$ cat config.mk
export PLATFORM = asap7
export DESIGN_NAME = mem_access_unit
export DESIGN_NICKNAME = d
export VERILOG_FILES = /design/src/rtl/mem_access_unit.sv
export SDC_FILE = /design/constraint.sdc
export NUM_CORES = 1
export LEC_CHECK = 0
export ABC_CLOCK_PERIOD_IN_PS = 295
export BUFFER_PORTS_ARGS = -buffer_cell BUFx2_ASAP7_75t_R
export CAP_MARGIN = 20
export CORE_MARGIN = 2
export CORE_UTILIZATION = 30
export CORNER = BC
export CTS_CLUSTER_SIZE = 30
export DETAILED_ROUTE_END_ITERATION = 7
export PLACE_DENSITY = 0.48
export SLEW_MARGIN = 30
export SYNTH_ARGS = -nofsm -noshare
export SYNTH_HDL_FRONTEND = slang
export SYNTH_SLANG_ARGS = --single-unit
$ cat constraint.sdc
# times in ps, capacitances in fF
create_clock -name clk -period 295 [get_ports clk]
set_clock_uncertainty 20 [all_clocks]
set_input_delay 59 -clock clk [delete_from_list [all_inputs] [get_ports clk]]
set_output_delay 59 -clock clk [all_outputs]
set_load 3 [all_outputs]
$ cat src/rtl/mem_access_unit.sv
// Load/store initiator for the 64-bit single-port data memory: turns byte-addressed
// pipeline requests into one valid/ready/rvalid transaction and extends returned load data.
module mem_access_unit #(
  parameter int ADDR_WIDTH = 16
) (
  input  logic                  clk,
  input  logic                  rst,
  input  logic                  req_valid,
  output logic                  req_ready,
  input  logic                  req_wen,
  input  logic [63:0]           req_addr,
  input  logic [1:0]            req_size,
  input  logic                  req_unsigned,
  input  logic [63:0]           req_wdata,
  output logic                  resp_valid,
  output logic                  resp_err,
  output logic [63:0]           resp_rdata,
  output logic                  mem_valid,
  input  logic                  mem_ready,
  output logic                  mem_wen,
  output logic [ADDR_WIDTH-1:0] mem_addr,
  output logic [63:0]           mem_wdata,
  output logic [7:0]            mem_wmask,
  input  logic                  mem_rvalid,
  input  logic [63:0]           mem_rdata
);

  typedef enum logic [1:0] {IDLE, ISSUE, WAIT} state_t;

  state_t      state;
  logic [2:0]  lat_off;
  logic [1:0]  lat_size;
  logic        lat_unsigned;
  logic        unused_addr_bits;

  assign unused_addr_bits = ^req_addr[63:ADDR_WIDTH+3];
  assign req_ready        = rst && (state == IDLE);

  function automatic logic misaligned(input logic [2:0] lo, input logic [1:0] sz);
    case (sz)
      2'd1:    misaligned = lo[0];
      2'd2:    misaligned = |lo[1:0];
      2'd3:    misaligned = |lo;
      default: misaligned = 1'b0;
    endcase
  endfunction

  function automatic logic [7:0] store_mask(input logic [2:0] lo, input logic [1:0] sz);
    case (sz)
      2'd0:    store_mask = 8'h01 << lo;
      2'd1:    store_mask = 8'h03 << lo;
      2'd2:    store_mask = 8'h0F << lo;
      default: store_mask = 8'hFF;
    endcase
  endfunction

  // Dword loads pass straight through, so the unsigned flag is irrelevant for them.
  function automatic logic [63:0] load_extend(input logic [63:0] word, input logic [2:0] lo,
                                              input logic [1:0] sz, input logic zx);
    logic [63:0] s;
    s = word >> {lo, 3'b000};
    case (sz)
      2'd0:    load_extend = zx ? {56'd0, s[7:0]}  : {{56{s[7]}},  s[7:0]};
      2'd1:    load_extend = zx ? {48'd0, s[15:0]} : {{48{s[15]}}, s[15:0]};
      2'd2:    load_extend = zx ? {32'd0, s[31:0]} : {{32{s[31]}}, s[31:0]};
      default: load_extend = s;
    endcase
  endfunction

  always_ff @(posedge clk) begin
    if (!rst) begin
      state      <= IDLE;
      mem_valid  <= 1'b0;
      mem_wen    <= 1'b0;
      mem_addr   <= '0;
      mem_wdata  <= '0;
      mem_wmask  <= '0;
      resp_valid <= 1'b0;
      resp_err   <= 1'b0;
      resp_rdata <= '0;
    end else begin
      resp_valid <= 1'b0;
      case (state)
        IDLE: begin
          if (req_valid) begin
            if (misaligned(req_addr[2:0], req_size)) begin
              resp_valid <= 1'b1;
              resp_err   <= 1'b1;
              resp_rdata <= '0;
            end else begin
              // mem_* are captured once here and held until the next accepted request.
              mem_valid    <= 1'b1;
              mem_wen      <= req_wen;
              mem_addr     <= req_addr[ADDR_WIDTH+2:3];
              mem_wdata    <= req_wdata << {req_addr[2:0], 3'b000};
              mem_wmask    <= store_mask(req_addr[2:0], req_size);
              lat_off      <= req_addr[2:0];
              lat_size     <= req_size;
              lat_unsigned <= req_unsigned;
              state        <= ISSUE;
            end
          end
        end
        ISSUE: begin
          if (mem_ready) begin
            mem_valid <= 1'b0;
            state     <= WAIT;
          end
        end
        WAIT: begin
          if (mem_rvalid) begin
            resp_valid <= 1'b1;
            resp_err   <= 1'b0;
            resp_rdata <= mem_wen ? 64'd0
                                  : load_extend(mem_rdata, lat_off, lat_size, lat_unsigned);
            state      <= IDLE;
          end
        end
        default: state <= IDLE;
      endcase
    end
  end

endmodule

* Yosys cells after proc, flatten, opt, wreduce, memory -nomap -nowiden
Index checks and enable logic that the tools add are counted.
** Storage, ports and cells
- Flip-flop bits (word level) :: 164
- Bits of input ports :: 201
- Output and inout bits :: 157
- Logic and storage cells :: 74
** Operators by class
- Equal/unequal tests :: 12
- Shift-type cells :: 5
- Multiplexer cells :: 31
- Bitwise operators :: 1
- Reduce and logical (&&, ||, !) cells :: 13
** Operator list (count)
- two-way mux 64 bit :: 7
- case mux 64 bit (3 select lines) :: 1
- case mux 64 bit (2 select lines) :: 1
- left shift 64 x 6 -> 64 bit :: 1
- right shift 64 x 6 -> 64 bit :: 1
- case mux 8 bit (3 select lines) :: 1
- AND reduction 4 bit :: 4
- two-way mux 1 bit :: 12
- equality test 2 bit, second input constant :: 4
- two-way mux 2 bit :: 4
- inequality test 2 bit, second input constant :: 4
- left shift 1 x 3 -> 8 bit, first input constant :: 1
- left shift 2 x 3 -> 8 bit, first input constant :: 1
- left shift 4 x 3 -> 8 bit, first input constant :: 1
- equality test 2 x 1 -> 1 bit, second input constant :: 3
- logical NOT 2 bit :: 3
- case mux 1 bit (2 select lines) :: 3
- case mux 2 bit (3 select lines) :: 1
- nonzero test 2 bit :: 2
- case mux 1 bit (3 select lines) :: 1
- AND reduction 3 bit :: 1
- OR reduction 3 bit :: 1
- inequality test 2 x 1 -> 1 bit, second input constant :: 1
- OR reduction 2 bit :: 1
- 2 further kinds :: 2

* Longest topological paths before layout
Gate-level depths: netlist (run 1).
- Depth after elaboration :: 8
- Gate-level depth with buffers :: 10
- Gate-level depth less buffers :: 6

* Least setup slack after synthesis (run 1)
Ideal clock, no wire load.
- Path kind :: input -> register
- Start :: in req_addr[1]
- End :: reg resp_rdata[19]
- Setup time :: 15.4 ps
- Data arrival time :: 216.8 ps
- Required time :: 259.6 ps
- Setup slack :: 42.8 ps
- Stages :: 7
- Path buffers :: 2
- Cell sequence :: OR2x2 AO22x2 AO21x1 BUFx3 NOR2x1 BUFx2 AO221x1
** Between the ends
- Cells in the longest elaborated chain, start to end :: 7
- Elaborated cells between the ends (all ways) :: 8
- Classes of those cells :: eq/ne: 1; mux: 4; reduce/logical: 3
** Ends and longest elaborated chain
- start: declaration :: RTL line 11 : input logic [63:0] req_addr,
- OR reduction 3 bit or OR reduction 2 bit (tied branches) :: RTL line 43, 42
- case mux 1 bit (3 select lines) * :: RTL line 40 : case (sz)
- two-way mux 1 bit * :: RTL line 85 : if (req_valid) begin
- two-way mux 1 bit * :: RTL line 83 : case (state)
- two-way mux 1 bit * :: RTL line 71 : if (!rst) begin
- inequality test 2 x 1 -> 1 bit (no source line) *
- AND reduction 4 bit (no source line) *
- end signal: assignment :: RTL line 114 : resp_rdata <= mem_wen ? 64'd0
- end: declaration :: RTL line 17 : output logic [63:0] resp_rdata,
Every way passes the cells marked *; elsewhere a longest branch is shown, timed or not. The select of a mux whose other input is x is not followed.
A chain may end at the register's enable or synchronous reset.

* Final worst setup path (run 1)
- Start :: reg lat_off[0]
- End :: reg resp_rdata[37]
** Between the ends
- Cells in the longest elaborated chain, start to end :: 6
- Elaborated cells between the ends (all ways) :: 8
- Classes of those cells :: shift: 1; mux: 7
** Ends and longest elaborated chain
- start: declaration :: RTL line 31 : logic [2:0] lat_off;
- start signal: assignment :: RTL line 97 : lat_off <= req_addr[2:0];
- right shift 64 x 6 -> 64 bit * :: RTL line 61 : s = word >> {lo, 3'b000};
- two-way mux 64 bit (on tied branches) :: RTL line 65, 63, 64
- case mux 64 bit (3 select lines) * :: RTL line 62 : case (sz)
- two-way mux 64 bit * :: RTL line 114
- two-way mux 64 bit * :: RTL line 111 : if (mem_rvalid) begin
- case mux 64 bit (2 select lines) * :: RTL line 83
Marks and branches as above.

==> results of run 1 <==
## worst register-to-register path, stage by stage (launching register included)
cell	delay, ps
DFFHQNx2	58
INVx2	24
AND2x2	28
AO22x1	28
OA211x2	32
BUFx6f	23
OR5x1	39
OA211x2	26
## what timing repair did
item / in CTS / in global routing
hold endpoints to repair: 32 / 0
setup buffers: 0 / 0
hold buffers: 43 / 0
## cells in the mapped netlist (all sizes together) (34+ instances only)
master,instances,area [µm²]
DFFHQN,164,47.8
NAND2,84,7.35
AOI21,39,4.55
NOR2,70,6.12
OR3,34,2.97
AND2,125,10.9
OA211,151,17.6
AND3,34,2.97
INV,217,9.58
OA21,57,5.82
AO21,124,10.8
BUF,123,9.64
## path summary, 6_finish.rpt
check	from	endpoint	slack, ps	depth (start not counted)
setup / recovery	lat_off[0]	resp_rdata[37]	10	7
hold / removal	req_size[0]	lat_size[0]	4	2
setup reg to reg	lat_off[0]	resp_rdata[37]	10	7
hold reg to reg	mem_wdata[23]	mem_wdata[23]	16	1
## stage by stage
stage          cell area [µm²]  total power [mW]  cells  worst slack, ps  utilization, %
6_report                   196              3.19   1881             10.3            37.5
3_3_place_gp               184              2.13   1806             11.8            35.3
5_1_grt                    196              3.28   1881             5.30            37.5
2_1_floorplan              160              1.90   1392             42.8               -
4_1_cts                    196              3.20   1881             23.1            37.5
3_5_place_dp               184              2.13   1806             10.9            35.3
## final cells by class
class	instances	area, µm²
inverter	217	9.58
clock inverter	11	1.94
fill	2762	326
multi-input combinational	888	93.0
tap	168	4.90
timing repair buffer	412	32.1
sequential	164	47.9
clock buffer	21	6.17
## logic make-up after synthesis
logic type,Yosys count,synth area share (%)
AOI/OAI and AO/OA,495,36.0
buffers and inverters,340,12.0
DFF,164,29.9
and+or+nand+nor,393,22.1
## power breakdown
group	switching, mW	internal (mW)	total [mW]
registers	0.0377	0.904	0.942
clock network	0.434	0.635	1.07
logic	0.616	0.558	1.17
## metal layers
| layer | part of all wire (%) | vias to the layer above |
|---|---|---|
| M1 | - | 5433 |
| M2 | 40 | 7757 |
| M3 | 43 | 803 |
| M4 | 9.9 | 224 |
| M5 | 6.8 | 2 |
| M6 | 0 | 0 |
| M7 | 0 | - |
## state kept, by name, indices dropped and copies added (netlist names)
name and flops:
mem_wdata 64, mem_addr 16, mem_wen 1, mem_wmask 8
state 2, mem_valid 1, lat_size 2, lat_off 3
resp_rdata 64, resp_err 1, lat_unsigned 1, resp_valid 1
==> results_dict.tcl, run 1 <==
set metrics [dict create \
    status "completed" \
    critPathSlowestCell "DFFHQNx2" \
    cts_resized 0 \
    ys_seq_area_share_pct 29.9 \
    cts_buffers 17 \
    crit_type "reg2reg" \
    die_width_um 27.1 \
    hold_viol_final 0 \
    dr_wl_m3_um 2400 \
    arrival_ps 320 \
    tightest_slew_ps 109 \
    ys.flop_type "DFFHQNx1" \
    num_io_pins 358 \
    slew_headroom_pct 66.0 \
    coreArea_um2 522 \
    ctsHtreeMaxLevel 4 \
    cp.required_ps 330 \
    worstSetupStartpointType "flip-flop" \
    synth.avg_cell_area_um2 0.115 \
    synth_nets 1593 \
    p_per_area_mw_per_mm2 16300 \
    synth-seq-cells 164 \
    track_usage_pct 8.93 \
    setup_viol 0 \
    drt-total-wl_um 5610 \
    vdd_drop_max_mv 4.96 \
    overflow 0 \
    tritoncts "done" \
    top_usage_layer "M2" \
    wire_per_inst_um 2.98 \
    num_vias 14219 \
    grt_pass1_vias 12789 \
    fmax_mhz 3510 \
    antenna_cells 0 \
    synth_cells 1392 \
    wl_m4_um 555 \
    async_flop_share_pct 0 \
    post_synth_num_cell_types 35 \
    crit_family "compound AO/OA/AOI/OAI gates" \
    clk_path_buf_depth 2 \
    row_count 84 \
    max_stage_delay_ps 58 \
    vias_per_cell 7.56 \
    synth_area_um2 160 \
    worstPathMaxFanout 28 \
    place_congestion 0.566 \
    fin_hold_ws_ps 4.06 \
    place_hpwl_um 4340 \
    rsz0062_at_grt "no" \
    drv_cap 0 \
    clkSlewWorstSetupHoldPaths_ps 11 \
    fin_crit_ps 285 \
    cp_cell_sequence "INVx2 -> AND2x2 -> AO22x1 -> OA211x2 -> BUFx6f -> OR5x1 -> OA211x2" \
    power.leakage_nw 127 \
    finalCritPeriodShare_pct 96.5 \
    m3_usage_pct 15.7 \
    wl_m2_um 2270 \
    port_buffers 312 \
    grt_pass1_wl_um 7980 \
    slew_violations 0 \
    hold_path.class "in2reg" \
    postRouteAntennaNets 0 \
    clock-sinks 164 \
    final_common_cell "BUFx2" \
    syn_to_final_growth_pct 22.2 \
    start_util_pct 30.7 \
    grt_max_degree 74 \
    drcViolationCount 0 \
    ys.warnings.count 1 \
    crit_buf_inv 2 \
    critPathCaptureType "flip-flop" \
    die_h_um 27.1 \
    globalRoutem2Util_pct 20.1 \
    drt_first_pass_iters 5 \
    use_m4_pct 3.97 \
    die_area_um2 734 \
    drtIter0Drc 286 \
    root_buffer "BUFx8" \
    cpMostUsedCell "OA211x2" \
    layout_common_cells "356 x BUFx2, 214 x INVx1, 162 x DFFHQNx1, 151 x OA211x2, 125 x AND2x2" \
    fin_tns_setup_ps 0 \
    nNetsFinal 1901 \
    clkLatencyLatePin_ps 66 \
    drive_gt1_share_pct 46.9 \
]
Power figures use the tool's default switching activity.
==> run 2: changes to the inputs <==
--- a/config.mk
+++ b/config.mk
@@ -6,5 +6,4 @@
 export NUM_CORES = 1
 export LEC_CHECK = 0
-export ABC_CLOCK_PERIOD_IN_PS = 295
 export BUFFER_PORTS_ARGS = -buffer_cell BUFx2_ASAP7_75t_R
 export CAP_MARGIN = 20
==> constraint.sdc (replaced) <==
# times in ps, capacitances in fF
create_clock -name clk -period 295 [get_ports clk]
set_clock_uncertainty 20 [all_clocks]
set_input_delay 14.75 -clock clk [delete_from_list [all_inputs] [get_ports clk]]
set_output_delay 14.75 -clock clk [all_outputs]
set_load 3 [all_outputs]
==> run 2 against run 1 <==
The flow now finishes with violations (setup timing). Final cell count is 19% higher. Flip-flop and latch count did not move. Combinational power up 16%. Non-clock buffer count up 352. Routed wire length rose by 4.8%. Sequential share of layout area shrank 2.9 points. Global-route usage rose by 0.44 points. Critical endpoint is now resp_rdata[3]. Clock power is essentially flat. Critical path depth rose by 1. First-iteration DRC count grew 16%. Count of clock-buffer cells in the layout is the same.
==> results_dict.tcl, run 2 (synthesis gave the netlist of run 1 again) <==
set metrics [dict create \
    die_width_um 27.1 \
    track_usage_pct 9.36 \
    ctsHtreeMaxLevel 4 \
    num_io_pins 358 \
    finalCritPeriodShare_pct 102 \
    largestRegisters "mem_wdata (64), resp_rdata (64), mem_addr (16)" \
    overflow 0 \
    port_buffers 312 \
    hold_path.class "in2reg" \
    fin_tns_setup_ps -12.4 \
    grt_max_degree 85 \
    rsz0062_at_grt "yes" \
    grt_pass1_wl_um 8490 \
    fin_crit_ps 300 \
    row_count 84 \
    tritoncts "done" \
    violations "setup timing" \
    place_hpwl_um 4300 \
    place_congestion 0.563 \
    drt-total-wl_um 5880 \
    coreArea_um2 522 \
    setup_ws_ps -4.77 \
    nNetsFinal 2253 \
    worstSetupStartpointType "flip-flop" \
    fmax_mhz 3340 \
    antenna_cells 0 \
    p_per_area_mw_per_mm2 15300 \
    arrival_ps 334 \
    final_common_cell "BUFx2" \
    syn_to_final_growth_pct 38.5 \
    drcViolationCount 0 \
    wire_per_inst_um 2.63 \
    root_buffer "BUFx8" \
    crit_type "reg2reg" \
    postRouteAntennaNets 0 \
    dpl_cell_area_um2 183 \
    power_mw 3.40 \
    clock-sinks 164 \
    drive_gt1_share_pct 56.0 \
    setup_viol 4 \
    die_area_um2 734 \
    grt_pass1_vias 14388 \
    clkSlewWorstSetupHoldPaths_ps 11 \
    drt_first_pass_iters 4 \
    clkLatencyLatePin_ps 64 \
    layout_common_cells "714 x BUFx2, 214 x INVx1, 162 x DFFHQNx1, 151 x OA211x2, 124 x AND2x2" \
    drtIter0Drc 332 \
    stdcell_area_um2 222 \
    vdd_drop_max_mv 4.29 \
    fillers 2835 \
    power.leakage_nw 144 \
    hold_viol_final 0 \
    status "complete, but fails checks" \
    cts_buffers 17 \
    tightest_slew_ps 166 \
    num_vias 15660 \
    slew_violations 0 \
    vias_per_cell 7.01 \
    worstPathMaxFanout 84 \
    die_h_um 27.1 \
    cp.required_ps 329 \
    start_util_pct 30.7 \
    place_ws_ps 22.3 \
    slew_headroom_pct 48.2 \
    clk_path_buf_depth 2 \
    critPathCaptureType "flip-flop" \
    fin_hold_ws_ps 3.66 \
    drv_cap 0 \
]
run 2: cell types whose count changed in the layout (fill, tap and decap cells not counted), sizes merged:
cell,before,now
INV,225,223
CKINVDC,3,5
BUF,433,785
run 2: what timing repair did:
action,CTS,global route
gates resized for setup,0,10
hold buffers,366,43
setup endpoints to repair,0,24
endpoints found under the hold margin,135,26
setup buffers,0,1
run 2: cell type report:
class	count	area, µm²	area share [%]
well taps	168	4.90	2.21
repair buffers	764	57.5	26.0
clock inverters	11	2.27	1.03
flip-flops and latches	164	47.9	21.6
clock buffers	21	6.49	2.93
multi-input cells	888	93.1	42.0
inverters	217	9.58	4.32
run 2: layer usage:
layer	up-vias	routed length [µm]	GRT usage [%]	part of all wire, %
M1	6137	-	-	-
M2	8461	2300	20.3	39
M3	834	2670	17.5	45
M4	222	580	4.37	9.9
M5	6	322	3.79	5.5
M6	0	0	0	0
M7	-	0	0	0
run 2: path summary, 6_finish.rpt:
path	start	endpoint	slack, ps	cells past startpoint
min reg2reg	mem_wdata[29]	mem_wdata[29]	16	1
min	mem_rdata[20]	resp_rdata[12]	4	7
max reg2reg	lat_off[1]	resp_rdata[3]	-5	8
max	lat_off[1]	resp_rdata[3]	-5	8
run 2: critical path: stages, from the launching register on:
cell,delay (ps)
DFFHQNx2,47
BUFx24,24
OA211x2,69
AOI21x1,16
AOI21x1,9
BUFx3,17
OAI22x1,10
BUFx3,15
AND2x2,13
run 2: power by group:
part	total [mW]	leakage (nW)	switching (mW)	internal [mW]
combinational	1.36	110	0.666	0.698
clock	1.10	7.56	0.433	0.668
sequential	0.936	26.9	0.0326	0.904
total	3.40	144	1.13	2.27
run 2: metrics by stage:
stage                     cells  util (%)
after global placement     1791      35.0
after floorplan            1392         -
final                      2233      42.5
after detailed placement   1791      35.0
after CTS                  2189      41.8
after global routing       2233      42.5
==> run 3: changes to the inputs <==
- CORE_UTILIZATION: 30 -> 50
- PLACE_DENSITY: 0.48 -> 0.74
==> run 3 against run 2 <==
The flow now finishes without violations. Global-route usage is 3.6 points higher. Largest cell class unchanged. Total power is 5.7% lower. Die area down 35%. Largest power group unchanged. Critical path type unchanged. Flip-flop and latch count did not move. Utilization is 28 points higher. Via count up 4.7%. Sequential share of layout area increased by 0.22 points. First-iteration DRC count grew 49%. Worst setup slack gained 17 ps. Non-clock buffer count rose by 19.
==> results_dict.tcl, run 3 (synthesis gave the netlist of run 1 again) <==
set metrics [dict create \
    wl_m4_um 891 \
    die_area_um2 479 \
    p_comb_share_pct 41.5 \
    slew_headroom_pct 62.5 \
    p_per_area_mw_per_mm2 14600 \
    crit_family "compound AO/OA/AOI/OAI gates" \
    rsz0062_at_grt "no" \
    r2r-start "lat_off[2]" \
    num_io_pins 358 \
    fmax_mhz 3540 \
    grt_pass1_vias 14256 \
    drt_first_pass_iters 4 \
    drv_cap 0 \
    tightest_slew_ps 120 \
    critPathCaptureType "flip-flop" \
    p_switching_mw 1.07 \
    clkSlewWorstSetupHoldPaths_ps 14 \
    port_buffers 312 \
    crit_buf_inv 3 \
    overflow 0 \
    ctsHtreeMaxLevel 4 \
    crit_type "reg2reg" \
    vdd_drop_max_mv 5.62 \
    num_vias 16392 \
    drive_gt1_share_pct 56.4 \
    track_usage_pct 12.9 \
    seqCellArea_um2 47.9 \
    final_util_pct 70.2 \
    crit_start "lat_off[2]" \
    row_count 65 \
    place_congestion 0.603 \
    fillers 1583 \
    root_buffer "BUFx4" \
    p_clk_share_pct 29.2 \
    critPathSlowestCell "DFFHQNx1" \
    internal_power_mw 2.14 \
    max_stage_delay_ps 68 \
    hold_viol_final 0 \
    switching_share_pct 33.3 \
    worstPathMaxFanout 43 \
    cp.required_ps 334 \
    worstHoldStart "req_wdata[35]" \
    nNetsFinal 2272 \
    postCtsSetupBuffers 0 \
    clk_path_buf_depth 2 \
    start_util_pct 51.2 \
    finalCritPeriodShare_pct 95.8 \
    cts_buffers 17 \
    power.leakage_nw 142 \
    drt-total-wl_um 5490 \
    pwr-share-seq_pct 29.2 \
    postCtsHoldBufs 359 \
    final_common_cell "BUFx2" \
    grt_max_degree 60 \
    multi_input_area_um2 93.0 \
    grt_pass1_wl_um 7910 \
    wire_per_inst_um 2.48 \
    syn_to_final_growth_pct 37.1 \
    hold_path.class "in2reg" \
    worstSetupStartpointType "flip-flop" \
    tritoncts "done" \
    status "completed" \
    postRouteAntennaNets 0 \
    arrival_ps 322 \
    die_h_um 21.9 \
    vias_per_cell 7.40 \
    cts_resized 0 \
    setup_viol 0 \
    antenna_cells 0 \
    fin_crit_ps 283 \
    dr_wl_m3_um 2490 \
    fin_hold_ws_ps 1.20 \
    largestRegisters "mem_wdata (64), resp_rdata (64), mem_addr (16)" \
    slew_violations 0 \
    clkLatencyLatePin_ps 67 \
    clock-sinks 164 \
    place_ws_ps 24.0 \
    coreArea_um2 313 \
    layout_common_cells "741 x BUFx2, 214 x INVx1, 162 x DFFHQNx1, 151 x OA211x2, 125 x AND2x2" \
    fin_tns_setup_ps 0 \
    drcViolationCount 0 \
    drtIter0Drc 495 \
    die_width_um 21.9 \
    wl_m2_um 1800 \
    place_hpwl_um 3850 \
    cp_cell_sequence "INVx1 -> AND2x2 -> AO22x1 -> OA21x2 -> BUFx6f -> OA211x2 -> AO221x1 -> BUFx2" \
    setup_ws_ps 12.3 \
]
-- run 3: cell types whose count changed in the layout (fill, tap and decap cells not counted), sizes merged --
cell / previous run / this run
BUF: 785 / 808
CKINVDC: 5 / 3
INV: 223 / 221
-- run 3: metal layers --
layer	global-route usage (%)	vias up	share of wire, %
M1	-	6175	-
M2	28.1	8382	33
M3	24.3	1560	45
M4	6.50	269	16
M5	4.51	4	5.5
M6	0	2	0
M7	0	-	0.055
-- run 3: through the flow --
stage / instance area (µm²) / power, mW / std cells
CTS: 214 / 3.17 / 2145
finish: 219 / 3.21 / 2214
global placement: 181 / 2.08 / 1754
global route: 219 / 3.28 / 2214
floorplan: 160 / 1.90 / 1392
detailed placement: 181 / 2.09 / 1754
-- run 3: worst paths after layout --
| path | endpoint | slack, ps | cells after the start |
|---|---|---|---|
| setup / recovery | resp_rdata[27] | 12 | 8 |
| hold / removal | mem_wdata[59] | 1 | 7 |
| setup reg to reg | resp_rdata[27] | 12 | 8 |
| hold reg to reg | mem_wdata[63] | 21 | 1 |
-- run 3: power by group through the flow --
stage          sequential [mW]  combinational (mW)  clock, mW
5_1_grt                  0.940                1.37      0.966
3_5_place_dp             0.965                1.12          0
3_3_place_gp             0.965                1.12          0
4_1_cts                  0.938                1.29      0.939
6_report                 0.938                1.33      0.939
2_1_floorplan            0.953               0.947          0
-- run 3: cell type report --
type | count | area share [%]
clock buffers | 25 | 2.58
clock inverters | 7 | 0.631
inverters | 217 | 4.37
multi-input cells | 888 | 42.4
flip-flops and latches | 164 | 21.8
well taps | 130 | 1.73
repair buffers | 783 | 26.5
-- run 3: worst min-delay path, stage by stage --
cell and delay, ps:
BUFx2 11, BUFx2 14, NAND2x1 8, OA211x2 17, OR3x1 10, OA211x2 16, AOI211x1 7
